$ cat config.mk
export PLATFORM = ihp-sg13g2
export DESIGN_NAME = counter_ctrl
export DESIGN_NICKNAME = d
export VERILOG_FILES = /design/src/rtl/ctrl_pkg.sv /design/src/rtl/btn_debounce.sv /design/src/rtl/counter_ctrl.sv
export SDC_FILE = /design/constraint.sdc
export NUM_CORES = 1
export LEC_CHECK = 0
export BUFFER_PORTS_ARGS = -buffer_cell sg13g2_buf_1
export CAP_MARGIN = 0
export CORE_MARGIN = 22
export CORE_UTILIZATION = 55
export DETAILED_ROUTE_END_ITERATION = 7
export PLACE_DENSITY = 0.75
export SETUP_SLACK_MARGIN = 0.1
export SLEW_MARGIN = 0
export SYNTH_ARGS = -nofsm -noshare
export SYNTH_HDL_FRONTEND = slang
export SYNTH_SLANG_ARGS = --single-unit
export TNS_END_PERCENT = 50
$ cat constraint.sdc
create_clock -name clk -period 1.6 [get_ports clk]
set_clock_uncertainty 0.15 [all_clocks]
set_input_delay 0.08 -clock clk [delete_from_list [all_inputs] [get_ports clk]]
set_output_delay 0.08 -clock clk [all_outputs]
set_load 0.01 [all_outputs]
$ cat src/rtl/ctrl_pkg.sv
// Shared definitions for the BCD counter run/pause/clear controller.
package ctrl_pkg;

    typedef enum logic [1:0] {
        ST_IDLE  = 2'b00,
        ST_RUN   = 2'b01,
        ST_PAUSE = 2'b10,
        ST_DONE  = 2'b11
    } ctrl_state_e;

    localparam logic [3:0] BCD_MAX_DIGIT = 4'd9;
    localparam logic [3:0] BCD_MIN_DIGIT = 4'd0;

    // Terminal value depends on direction: 99 counting up, 00 counting down.
    function automatic logic is_terminal(input logic [3:0] tens,
                                         input logic [3:0] ones,
                                         input logic       up);
        if (up)
            return (tens == BCD_MAX_DIGIT) && (ones == BCD_MAX_DIGIT);
        else
            return (tens == BCD_MIN_DIGIT) && (ones == BCD_MIN_DIGIT);
    endfunction

endpackage

$ cat src/rtl/btn_debounce.sv
// Two-flop synchronizer, stability down-counter and rising-edge press pulse
// for one front-panel button.
module btn_debounce
    import ctrl_pkg::*;
#(
    parameter int DEB_CYCLES = 1000000
) (
    input  logic clk_i,
    input  logic rst_ni,
    input  logic btn_i,
    output logic press_o
);

    localparam int            CW     = $clog2(DEB_CYCLES + 1);
    localparam logic [CW-1:0] RELOAD = CW'(DEB_CYCLES - 1);

    logic          sync1_q, sync2_q;
    logic          level_q, level_d;
    logic          press_q, press_d;
    logic [CW-1:0] stab_q, stab_d;

    // Counter reloads whenever the synchronized input agrees with the
    // accepted level, so any bounce back restarts the stability window.
    always_comb begin
        level_d = level_q;
        stab_d  = RELOAD;
        if (sync2_q != level_q) begin
            if (stab_q == '0)
                level_d = sync2_q;
            else
                stab_d = stab_q - 1'b1;
        end
        press_d = level_d & ~level_q;
    end

    always_ff @(posedge clk_i) begin
        if (!rst_ni) begin
            sync1_q <= 1'b0;
            sync2_q <= 1'b0;
            level_q <= 1'b0;
            press_q <= 1'b0;
            stab_q  <= RELOAD;
        end else begin
            sync1_q <= btn_i;
            sync2_q <= sync1_q;
            level_q <= level_d;
            press_q <= press_d;
            stab_q  <= stab_d;
        end
    end

    assign press_o = press_q;

endmodule

$ cat src/rtl/counter_ctrl.sv
// Run/pause/clear controller for the two-digit BCD counter: debounced
// buttons, gated tick divider, terminal-count stop.
//
// state    | meaning
// ---------+-------------------------------------------------
// ST_IDLE  | cleared, waiting for start
// ST_RUN   | divider running, cnt_en issued on each tick
// ST_PAUSE | divider frozen at its current value
// ST_DONE  | terminal count reached, only clear leaves
module counter_ctrl
    import ctrl_pkg::*;
#(
    parameter int TICK_DIV    = 50000000,
    parameter int DEB_CYCLES  = 1000000,
    parameter int STOP_AT_END = 1
) (
    input  logic       clk,
    input  logic       rst,
    input  logic       btn_start,
    input  logic       btn_clear,
    input  logic       btn_lap,
    input  logic       toggle,
    input  logic [3:0] bcd_1,
    input  logic [3:0] bcd_10,
    output logic       cnt_en,
    output logic       cnt_clr,
    output logic       cnt_up,
    output logic       disp_hold,
    output logic [1:0] state,
    output logic       run_led
);

    localparam int               DIV_W    = $clog2(TICK_DIV);
    localparam logic [DIV_W-1:0] DIV_LAST = DIV_W'(TICK_DIV - 1);
    localparam bit               STOP_EN  = (STOP_AT_END != 0);

    logic start_ev, clear_ev, lap_ev;
    logic tog_s1_q, tog_s2_q;

    ctrl_state_e      state_q, state_d;
    logic [DIV_W-1:0] div_q, div_d;
    logic             hold_q, hold_d;
    logic             cnt_en_q, cnt_en_d;
    logic             cnt_clr_q, cnt_clr_d;
    logic             run_led_q, run_led_d;
    logic             tick, term;

    btn_debounce #(.DEB_CYCLES(DEB_CYCLES)) u_deb_start (
        .clk_i(clk), .rst_ni(rst), .btn_i(btn_start), .press_o(start_ev)
    );
    btn_debounce #(.DEB_CYCLES(DEB_CYCLES)) u_deb_clear (
        .clk_i(clk), .rst_ni(rst), .btn_i(btn_clear), .press_o(clear_ev)
    );
    btn_debounce #(.DEB_CYCLES(DEB_CYCLES)) u_deb_lap (
        .clk_i(clk), .rst_ni(rst), .btn_i(btn_lap), .press_o(lap_ev)
    );

    assign tick = (state_q == ST_RUN) && (div_q == DIV_LAST);
    assign term = STOP_EN && is_terminal(bcd_10, bcd_1, cnt_up);

    always_comb begin
        state_d   = state_q;
        div_d     = div_q;
        hold_d    = hold_q;
        cnt_en_d  = 1'b0;
        cnt_clr_d = clear_ev;
        if (clear_ev) begin
            state_d = ST_IDLE;
            div_d   = '0;
            hold_d  = 1'b0;
        end else begin
            case (state_q)
                ST_IDLE: begin
                    if (start_ev) begin
                        state_d = ST_RUN;
                        div_d   = '0;
                    end
                end
                ST_RUN: begin
                    if (lap_ev)
                        hold_d = ~hold_q;
                    // A start press on the tick cycle pauses without advancing.
                    if (start_ev) begin
                        state_d = ST_PAUSE;
                    end else if (tick) begin
                        div_d = '0;
                        if (term)
                            state_d = ST_DONE;
                        else
                            cnt_en_d = 1'b1;
                    end else begin
                        div_d = div_q + 1'b1;
                    end
                end
                ST_PAUSE: begin
                    if (lap_ev)
                        hold_d = ~hold_q;
                    if (start_ev)
                        state_d = ST_RUN;
                end
                default: ;
            endcase
            if (state_d == ST_DONE)
                hold_d = 1'b0;
        end
        run_led_d = (state_d == ST_RUN);
    end

    always_ff @(posedge clk) begin
        if (!rst) begin
            state_q   <= ST_IDLE;
            div_q     <= '0;
            hold_q    <= 1'b0;
            cnt_en_q  <= 1'b0;
            cnt_clr_q <= 1'b0;
            run_led_q <= 1'b0;
            tog_s1_q  <= 1'b0;
            tog_s2_q  <= 1'b0;
        end else begin
            state_q   <= state_d;
            div_q     <= div_d;
            hold_q    <= hold_d;
            cnt_en_q  <= cnt_en_d;
            cnt_clr_q <= cnt_clr_d;
            run_led_q <= run_led_d;
            tog_s1_q  <= toggle;
            tog_s2_q  <= tog_s1_q;
        end
    end

    assign cnt_en    = cnt_en_q;
    assign cnt_clr   = cnt_clr_q;
    assign cnt_up    = ~tog_s2_q;
    assign disp_hold = hold_q;
    assign state     = state_q;
    assign run_led   = run_led_q;

endmodule

==> key figures, run 1 <==
Finish
  – Area Growth Syn to Fin: 18.2%
  – Layout Nets: roughly 700
  – Share of post-route cells with drive strength above 1: 0.0751
  – Fillers: slightly above 800
  – Inserted Diodes: 0

Clock network
  – Clock Sinks: between 100 and 150
  – Clk buf depth: 2
  – CTS H-tree depth: 4
  – Later-pin clock latency in the skew report: roughly 0.34 ns
  – Clock root cell: buf_4
  – CTS tree: done
  – Clock transition at path regs: 0.04 ns
  – Cts bufs inserted: 17

Placed design
  – Post-DP HPWL: between 10000 and 15000 um
  – RePlAce Congestion: between 0.5 and 0.6
  – Port Buffer Count: 20

Outcome
  – Failing checks: max-fanout violations
  – Outcome: finished, violations left

GRT
  – GR Util All Layers: 0.0630
  – Largest net degree at the start of global routing: 17
  – Vias in the first global route: between 4k and 5k
  – GRT overflow: 0
  – Global-route wire length before repair: 23000 um
  – Initial antenna violation count: 0

Die
  – Die W: between 150 and 200 um
  – # rows: 34
  – Tap cell count: 0
  – CORE AREA: roughly 17000 um2
  – Effective utilization at floorplan: 0.559
  – Die area: between 30000 and 40000 um2
  – I/O Pins: 21
  – Height of the die: about 170 um

Setup path
  – Worst path arrival time: 1.54 ns
  – Worst Setup EP: state[1]
  – Crit-path leading delay family: buffers and inverters
  – Worst r2r path cells: 6
  – Worst Path Buf+Inv: 3
  – CP Max Fanout: 2
  – Critical Path RT: between 1.5 and 2 ns
  – Stages on the worst setup path: 7
  – Crit path from: bcd_10[1]
  – Crit-path cells: dlygate4sd3_1, buf_1, nor4_1, dlygate4sd3_1, nand2_1, o21ai_1, and2_1
  – Highest-delay cell along the critical path: dlygate4sd3_1
  – Reg2reg setup slack: around 0.18 ns
  – Max stage delay on crit path: between 0.4 and 0.5 ns
  – CP most frequent cell: dlygate4sd3_1
  – Worst flop-to-flop path endpoint: div_q[17]
  – Worst setup SP type: input pin
  – Worst r2r src: div_q[7]
  – Critical path type: in -> reg
  – Critical path endpoint category: flip-flop

STA
  – Worst slew margin: 0.880
  – Minimum clock period after layout: approximately 1.5 ns
  – Setup TNS: 0 ns
  – Period utilization: 0.915
  – Fmax: about 680 MHz
  – Max-fanout violation count: 1
  – Final hold vios: 0
  – RSZ-0062 raised after global routing: yes
  – Final Slew Violations: 0
  – Worst slew pin tran: roughly 0.3 ns
  – Final setup viols: 0

Drt
  – Post-DR vias/cell: ~5.6
  – Antenna-violating nets left: 0
  – DRC violations left: 0
  – Metal4 wire length: about 360 um
  – Metal3 wire length: 5530 um
  – Metal2 wire length: approximately 7900 um
  – Drt wl/cell: between 15 and 20 um
  – TritonRoute pass-1 iters: 4
  – Highest routed layer: Metal5
  – Via count: 3942
  – Drt initial violations: between 200 and 250
  – DRT Wirelength: ~14000 um

Pwr
  – Lkg Pwr: approximately 400 nW
  – Worst vdd ir: 8.35 mV
  – Power per cell area: ~450 nW/um2
  – Final Power: 5.00 mW

Job
  – Max Cap Viol: 0

Hold path
  – Type of the most critical hold path: in -> reg

Synth
  – Post-synthesis sequential area ratio: 0.558
  – Synth Cell Area: slightly above 9000 um2
  – Ys Warns: 1
  – Mapped Cells: 530
  – Compound-Gate Fraction of Synth Area: 0.0555
  – Multiplexer share of the synthesized area: 0.00390
  – Synth cell types: 31
  – Post-synthesis simple-gate area fraction: 0.283
  – Number of synthesized register bits: approximately 110
  – Main combinational cell family by area after synthesis: simple AND/OR/NAND/NOR gates
  – Syn avg cell area: 17.6 um2
  – XOR/XNOR Fraction of Synth Area: 0.0624
## cells by family (layout without fill, tap and decap cells)
family / Yosys count / count (layout)
xor+xnor: 40 / 40
flops: 106 / 106
other cells: 1 / 106
compound gates: 55 / 55
buf+inv: 44 / 115
simple gates: 282 / 282
mux: 2 / 2
## cells in the final DEF (no fill, tap or decap), types with 15 or more instances in the layout
master	n
xor2_1	26
nor2_1	42
nand2_1	47
inv_1	19
nor3_1	21
o21ai_1	32
nand4_1	15
dfrbpq_1	99
tiehi	106
nor4_1	16
buf_1	57
buf_8	17
nand3_1	42
and2_1	20
## flip-flops by register name (all words and copies together), names as in the netlist, 2 cells and up
register,flops
u_deb_lap.stab_q,20
state,2
u_deb_clear.stab_q,20
div_q,26
u_deb_start.stab_q,20
## layer usage
metal | GRT usage | vias to the layer above
Metal1 | - | 2152
Metal2 | 0.167 | 1706
Metal3 | 0.0925 | 82
Metal4 | 0.00164 | 2
Metal5 | 0 | -
## stage by stage
stage	setup slack [ns]	hold WS (ns)	utilization	cell area (um2)	std cells
2_1_floorplan	0.155	0.0213	-	10100	635
3_3_place_gp	0.125	0.0799	0.613	10200	660
3_5_place_dp	0.0336	0.0809	0.613	10200	660
4_1_cts	0.0956	0.00487	0.649	10800	694
5_1_grt	0.0567	0.0198	0.661	11000	706
6_report	0.137	0.0176	0.661	11000	706
## worst min-delay path: stages
cell,delay [ns]
buf_1,0.05
nor4_1,0.06
and2_1,0.08
nor4_1,0.13
## how the worst min path moves through the flow
| stage | from | end | slack (ns) | cells after the start |
|---|---|---|---|---|
| 3_3_place_gp | btn_clear | u_deb_clear.sync1_q | 0.08 | 2 |
| 2_1_floorplan | toggle | tog_s1_q | 0.02 | 1 |
| 6_report | bcd_1[2] | cnt_en | 0.02 | 4 |
| 5_1_grt | bcd_1[2] | cnt_en | 0.02 | 4 |
| 4_1_cts | bcd_1[1] | cnt_en | 0.005 | 4 |
| 3_5_place_dp | btn_clear | u_deb_clear.sync1_q | 0.08 | 2 |
## layout make-up
type	instances	area [um2]	area share
Sequential cell	106	5210	0.473
Multi-Input combinational cell	379	3840	0.348
Tie cell	106	769	0.0699
Timing Repair Buffer	79	702	0.0638
Clock buffer	17	392	0.0356
Inverter	13	70.8	0.00643
Clock inverter	6	32.7	0.00297
## timing repair
action,4_1_cts,5_1_grt
pin swaps,2,9
setup buffers,3,12
endpoints found under the setup margin,28,61
gates resized for setup,2,23
hold buffers,8,0
hold endpoints to repair,16,0
## cell usage after synthesis
master    instances  area (um2)
a21o_1            2        25.4
nor2b_1          10        90.7
or3_1             8         102
nor2_1           44         319
and2_1           20         181
buf_2             7        63.5
xnor2_1          14         203
buf_4             2        29.0
nor4_2            4        87.1
nand3b_1         11         140
buf_8             1        23.6
tiehi             1        7.26
nand2b_1         14         127
nor3_2            1        16.3
o21ai_1          32         290
a21oi_1          15         136
a22oi_1           6        65.1
mux2_1            2        36.3
inv_1            13        70.8
nor3_1           23         209
nand2_2           1        10.9
xor2_1           26         377
nor4_1           19         207
or4_1             6        87.1
nand3_1          42         381
or2_1            13         118
nand2_1          47         341
nand4_1          15         163
dfrbpq_1        106        5190
buf_1            21         152
and4_1            4        58.1
## where the power goes
group          internal [mW]  switching, mW
Sequential              3.48         0.0137
Clock                  0.766          0.634
Combinational         0.0337         0.0680
Total                   4.28          0.715
(Power assumes the default switching activity.)
==> inputs of run 2 (changes only) <==
- ABC_AREA: default -> 1
==> key figures, run 2 <==
Finish
  – Design area: ~12000 um2
  – Max reg flops: 26
  – Register area: ~5200 um2
  – Share of post-route cells with drive strength above 1: 0.148
  – Layout Nets: between 800 and 900
  – Commonest non-fill, non-tap cells in the layout: buf_1 (150), tiehi (106), dfrbpq_1 (98)
  – Area Growth Syn to Fin: 29.4%
  – Most common cell after layout, fill and taps aside: buf_1
  – Largest Register: div_q
  – Multi-input gate area: about 3700 um2
  – Fillers: 775
  – Inserted Diodes: 0

STA
  – Final Slew Violations: 0
  – Period utilization: 1.17
  – Max-fanout violation count: 1
  – Final setup viols: 73
  – Worst slew pin tran: 0.339 ns
  – Final hold vios: 0
  – Fin worst setup slack: -0.270 ns
  – RSZ-0062 raised after global routing: yes
  – Fmax: roughly 530 MHz
  – Minimum clock period after layout: approximately 1.9 ns
  – Worst slew margin: 0.865

Synth
  – Cell taking the most area after synthesis: dfrbpq_1
  – Syn avg cell area: 16.3 um2
  – Synth cell count leaders: dfrbpq_1 (106), nand2_1 (76), inv_1 (70), nor2_1 (67), nand3_1 (55)
  – Largest cells by area after synthesis: dfrbpq_1 (57%), nand2_1 (6.0%), nand3_1 (5.4%)
  – Mapped Cells: about 570
  – Primary FF master, synth: dfrbpq_1
  – Synth cell types: 29
  – Number of synthesized register bits: around 110
  – Yosys top cell area share: 0.565
  – Synth Cell Area: 9190 um2
  – Most common cell in the netlist: dfrbpq_1
  – Post-synthesis sequential area ratio: 0.565
  – Ys Warns: 1

Drt
  – Drt wl/cell: ~17 um
  – DRC violations left: 0
  – TritonRoute pass-1 iters: 4
  – Via count: 4318
  – Drt initial violations: around 160
  – Antenna-violating nets left: 0
  – Post-DR vias/cell: about 5.0
  – DRT Wirelength: between 10000 and 15000 um

Die
  – CORE AREA: 16600 um2
  – Height of the die: 173 um
  – Effective utilization at floorplan: 0.554
  – I/O Pins: 21
  – Die area: roughly 30000 um2
  – Die W: approximately 170 um
  – # rows: 34
  – Tap cell count: 0

Clock network
  – CTS tree: done
  – Clock Sinks: 106
  – Clock root cell: buf_4
  – Clk buf depth: 2
  – Later-pin clock latency in the skew report: 0.34 ns
  – CTS H-tree depth: 4
  – Clock transition at path regs: 0.04 ns
  – Cts bufs inserted: 17

GRT
  – Global-route wire length before repair: between 20000 and 25000 um
  – Largest net degree at the start of global routing: 17
  – GRT overflow: 0
  – Initial antenna violation count: 0
  – Vias in the first global route: 4306
  – GR Util All Layers: 0.0651

Setup path
  – Critical path type: reg -> reg
  – Worst path arrival time: just under 2 ns
  – Worst r2r src: u_deb_start.stab_q[1]
  – CP Max Fanout: 2
  – Critical path endpoint category: flip-flop
  – Worst setup SP type: flip-flop
  – Reg2reg setup slack: -0.27 ns
  – Worst flop-to-flop path endpoint: u_deb_start.stab_q[5]
  – Worst r2r path cells: 21
  – Critical Path RT: 1.67 ns

Hold path
  – Type of the most critical hold path: in -> reg
  – Hold wc startpoint: bcd_10[1]
  – Hold path depth: 5
  – Hold path endpoint: cnt_en

Pwr
  – Lkg Pwr: approximately 350 nW
  – Worst vdd ir: just under 9 mV
  – Final Power: roughly 5 mW
  – Power per cell area: around 420 nW/um2

Outcome
  – Outcome: finished, violations left
  – Failing checks: max-fanout violations, negative setup slack

Placed design
  – Port Buffer Count: 20
  – Post-DP HPWL: 10000 um
  – Placed cell area: between 10000 and 15000 um2
  – RePlAce Congestion: roughly 0.49

Job
  – Max Cap Viol: 0
[run 2: changes by cell type after synthesis, sizes merged, moves of 15 or more]
cell / delta
nor2: +26
and2: -17
o21ai: -15
inv: +59
buf: -16
nand2: +35
nor4: -18
a21oi: +17
[run 2: worst max path at each step]
stage                                     start                      to  slack (ns)  cells after the start
after floorplan             u_deb_lap.stab_q[0]    u_deb_lap.stab_q[14]       -0.31                     13
after global placement    u_deb_start.stab_q[0]   u_deb_start.stab_q[8]       -0.20                     18
after detailed placement  u_deb_start.stab_q[0]   u_deb_start.stab_q[5]       -0.26                     18
after CTS                 u_deb_clear.stab_q[0]  u_deb_clear.stab_q[11]       -0.19                     12
after global routing      u_deb_start.stab_q[1]  u_deb_start.stab_q[17]       -0.41                     20
final                     u_deb_start.stab_q[1]   u_deb_start.stab_q[5]       -0.27                     21
[run 2: where the power goes]
part | switching [mW] | internal [mW]
Sequential | 0.00321 | 3.46
Clock | 0.639 | 0.829
Combinational | 0.0626 | 0.0256
Total | 0.705 | 4.32
[run 2: per-stage QoR]
step            util  TNS (ns)  hold slack (ns)  setup WS [ns]  cells
5_1_grt        0.717    -25.27           0.0607         -0.408    856
3_5_place_dp   0.642    -12.34           0.0750         -0.258    769
2_1_floorplan      -    -17.17           0.0131         -0.311    670
3_3_place_gp   0.642     -8.64           0.0747         -0.200    769
6_report       0.717    -11.24           0.0407         -0.270    856
4_1_cts        0.701     -9.08           0.0296         -0.185    843
[run 2: layer usage]
layer	part of all wire	vias up	wire, um	track usage
Metal1	-	2378	-	-
Metal2	0.59	1826	8540	0.180
Metal3	0.37	114	5310	0.0911
Metal4	0.037	0	534	0.000601
Metal5	0	-	0	0
[run 2: cells by family (layout without fill, tap and decap cells)]
kind of cell / Yosys count / in the layout / synth area share
buf+inv: 87 / 273 / 0.0592
flops: 106 / 106 / 0.565
compound gates: 55 / 55 / 0.0579
xor+xnor: 30 / 30 / 0.0474
simple gates: 286 / 286 / 0.270
other cells: 1 / 106 / 0.000790
[run 2: area by class of cell]
cell class	count	share of cell area
multi-input cells	371	0.309
flip-flops and latches	106	0.438
repair buffers	169	0.113
tie cells	106	0.0647
inverters	72	0.0340
clock buffers	26	0.0384
clock inverters	6	0.00275
[run 2: what timing repair did]
item | CTS | global route
hold endpoints to repair | 9 | 0
gates resized for setup | 31 | 43
setup endpoints to repair | 78 | 83
setup buffers | 37 | 13
pin swaps | 13 | 20
hold buffers | 5 | 0
[run 2: critical path, cell delays in order, from the launching register on]
cell      delay (ns)
dfrbpq_2        0.19
nor2_2          0.07
nand2b_2        0.07
nor2_2          0.08
nand2b_2        0.06
nor2_2          0.07
buf_1           0.07
buf_1           0.07
buf_1           0.06
buf_1           0.07
buf_1           0.08
buf_1           0.07
buf_2           0.07
buf_2           0.07
buf_2           0.07
buf_2           0.07
buf_1           0.06
buf_1           0.06
buf_1           0.06
buf_1           0.06
buf_1           0.06
nand3b_1        0.07
==> inputs of run 3 (changes only) <==
- CELL_PAD_IN_SITES_DETAIL_PLACEMENT: default -> 1
- CELL_PAD_IN_SITES_GLOBAL_PLACEMENT: default -> 1
- CORE_UTILIZATION: 55 -> 49
- MAX_ROUTING_LAYER: default -> Metal4
- PLACE_DENSITY: 0.75 -> default
- PLACE_DENSITY_LB_ADDON: default -> 0.1
==> key figures, run 3 (same netlist as run 2, synthesis figures left out) <==
Drt
  – TritonRoute pass-1 iters: 4
  – Antenna-violating nets left: 0
  – Metal2 wire length: about 14000 um
  – DRC violations left: 0
  – Metal4 wire length: between 1000 and 1500 um
  – Drt wl/cell: approximately 25 um
  – Drt initial violations: between 200 and 300
  – Metal3 wire length: about 7900 um
  – Post-DR vias/cell: between 5 and 6
  – Via count: 5164
  – DRT Wirelength: 23400 um

Clock network
  – Clk buf depth: 2
  – Clock transition at path regs: roughly 0.040 ns
  – Clock Sinks: approximately 110
  – Later-pin clock latency in the skew report: 0.34 ns
  – CTS tree: done
  – Cts bufs inserted: 17
  – CTS H-tree depth: 4
  – Clock root cell: buf_4

STA
  – Final hold vios: 0
  – Final Slew Violations: 0
  – Final setup viols: 80
  – Minimum clock period after layout: about 2.0 ns
  – Worst slew pin tran: 0.273 ns
  – Period utilization: 1.28
  – Max-fanout violation count: 1
  – Fin worst setup slack: -0.441 ns
  – Min Hold Slack: slightly above 0.07 ns
  – RSZ-0062 raised after global routing: yes
  – Worst slew margin: 0.891
  – Fmax: between 400 and 500 MHz

Finish
  – Commonest non-fill, non-tap cells in the layout: buf_1 (225), tiehi (106), dfrbpq_1 (98)
  – Layout Nets: between 900 and 1k
  – Largest Register: div_q
  – Most common cell after layout, fill and taps aside: buf_1
  – Area Growth Syn to Fin: 38.4%
  – Share of post-route cells with drive strength above 1: 0.164
  – Inserted Diodes: 0
  – Design area: 12700 um2
  – Max reg flops: 26

Pwr
  – Comb pwr share: 0.019
  – Reg power frac: 0.680
  – Internal power component: 4.31 mW
  – Share of total power in the clock network: 0.300
  – Power per cell area: between 400 and 500 nW/um2
  – Switching power: approximately 0.78 mW
  – Sw Ratio: 0.154
  – Worst vdd ir: roughly 7.1 mV
  – Lkg Pwr: a little over 300 nW

Die
  – Tap cell count: 0
  – Die area: ~33000 um2
  – # rows: 36
  – I/O Pins: 21
  – Die W: 181 um
  – Height of the die: ~180 um
  – CORE AREA: between 15000 and 20000 um2
  – Effective utilization at floorplan: 0.494

Outcome
  – Failing checks: max-fanout violations, negative setup slack
  – Outcome: finished, violations left

Placed design
  – Post-DP HPWL: around 11000 um
  – Port Buffer Count: 20
  – Placed cell area: between 10000 and 15000 um2
  – RePlAce Congestion: between 0.6 and 0.7

Setup path
  – Critical Path RT: around 1.7 ns
  – Critical path endpoint category: flip-flop
  – Worst path arrival time: 2.11 ns
  – CP most frequent cell: buf_1
  – Highest-delay cell along the critical path: dfrbpq_1
  – Crit-path cells: nor3_2, nand2_2, nor2_2, buf_1, buf_1, buf_2, buf_1, buf_1, buf_1, buf_2, buf_2, buf_2, buf_1, buf_1, buf_1, buf_1, buf_2, buf_2, xnor2_1, nand3_1
  – Critical path type: reg -> reg
  – Worst r2r path cells: 20
  – Worst setup SP type: flip-flop
  – CP Max Fanout: 2
  – Max stage delay on crit path: 0.19 ns

Hold path
  – Type of the most critical hold path: in -> reg
  – Hold path depth: 5

GRT
  – Largest net degree at the start of global routing: 17
  – GR Util All Layers: 0.126
  – Global-route wire length before repair: between 30000 and 40000 um
  – Initial antenna violation count: 0
  – GRT overflow: 0
  – Vias in the first global route: 5144

Job
  – Max Cap Viol: 0
==> run 3: cell count changes in the layout (fill, tap and decap cells not counted), moves of 4 or more <==
cell,delta
buf_1,+75
buf_2,+8
inv_2,+4
inv_1,-4
nand2_2,+5
nand2_1,-5
buf_8,+5
==> run 3: cell type report <==
class / instances / area, um2
clock buffers: 25 / 450
clock inverters: 6 / 32.7
fillers: 1298 / 5900
inverters: 72 / 412
multi-input cells: 371 / 3710
flip-flops and latches: 106 / 5210
tie cells: 106 / 769
repair buffers: 261 / 2130
==> run 3: worst max-delay path, delay by kind of cell, from the launching register on <==
kind	cells	cell delay, ns
buf+inv	15	1.09
simple gates	4	0.40
flops	1	0.19
xor+xnor	1	0.08
==> run 3: worst paths after layout <==
check / from / to / slack (ns)
worst max-delay path: u_deb_lap.stab_q[2] / u_deb_lap.stab_q[5] / -0.44
worst min-delay path: bcd_10[3] / cnt_en / 0.07
worst max register to register: u_deb_lap.stab_q[2] / u_deb_lap.stab_q[5] / -0.44
worst min register to register: u_deb_start.sync1_q / u_deb_start.sync2_q / 0.11
==> run 3: routing by layer <==
metal   GRT usage  up-vias  part of all wire
Metal1          -     2563                 -
Metal2      0.265     2448              0.60
Metal3      0.111      153              0.34
Metal4    0.00576        0             0.057
Metal5          -        -                 0
==> run 3: power by group through the flow <==
stage	combinational [mW]	sequential [mW]	clock, mW
global route	0.109	3.46	1.66
finish	0.0973	3.46	1.53
CTS	0.0829	3.46	1.53
global placement	0.0712	3.50	0
floorplan	0.0517	3.50	0
detailed placement	0.0738	3.50	0
==> run 3: per-stage QoR <==
stage | setup TNS [ns] | std cells | worst slack [ns] | util | total power, mW
4_1_cts | -9.68 | 929 | -0.208 | 0.663 | 5.07
3_5_place_dp | -14.79 | 764 | -0.301 | 0.573 | 3.58
3_3_place_gp | -10.07 | 764 | -0.220 | 0.573 | 3.57
2_1_floorplan | -17.17 | 670 | -0.311 | - | 3.55
5_1_grt | -36.33 | 947 | -0.595 | 0.683 | 5.23
6_report | -24.26 | 947 | -0.441 | 0.683 | 5.09
==> run 3: repair_timing <==
| item | in CTS | in global routing |
|---|---|---|
| setup buffers | 129 | 18 |
| resized for setup | 42 | 67 |
| setup endpoints to repair | 80 | 90 |
| pin swaps | 16 | 31 |
| gates cloned | 0 | 0 |
| hold buffers | 5 | 0 |
| endpoints found under the hold margin | 13 | 0 |
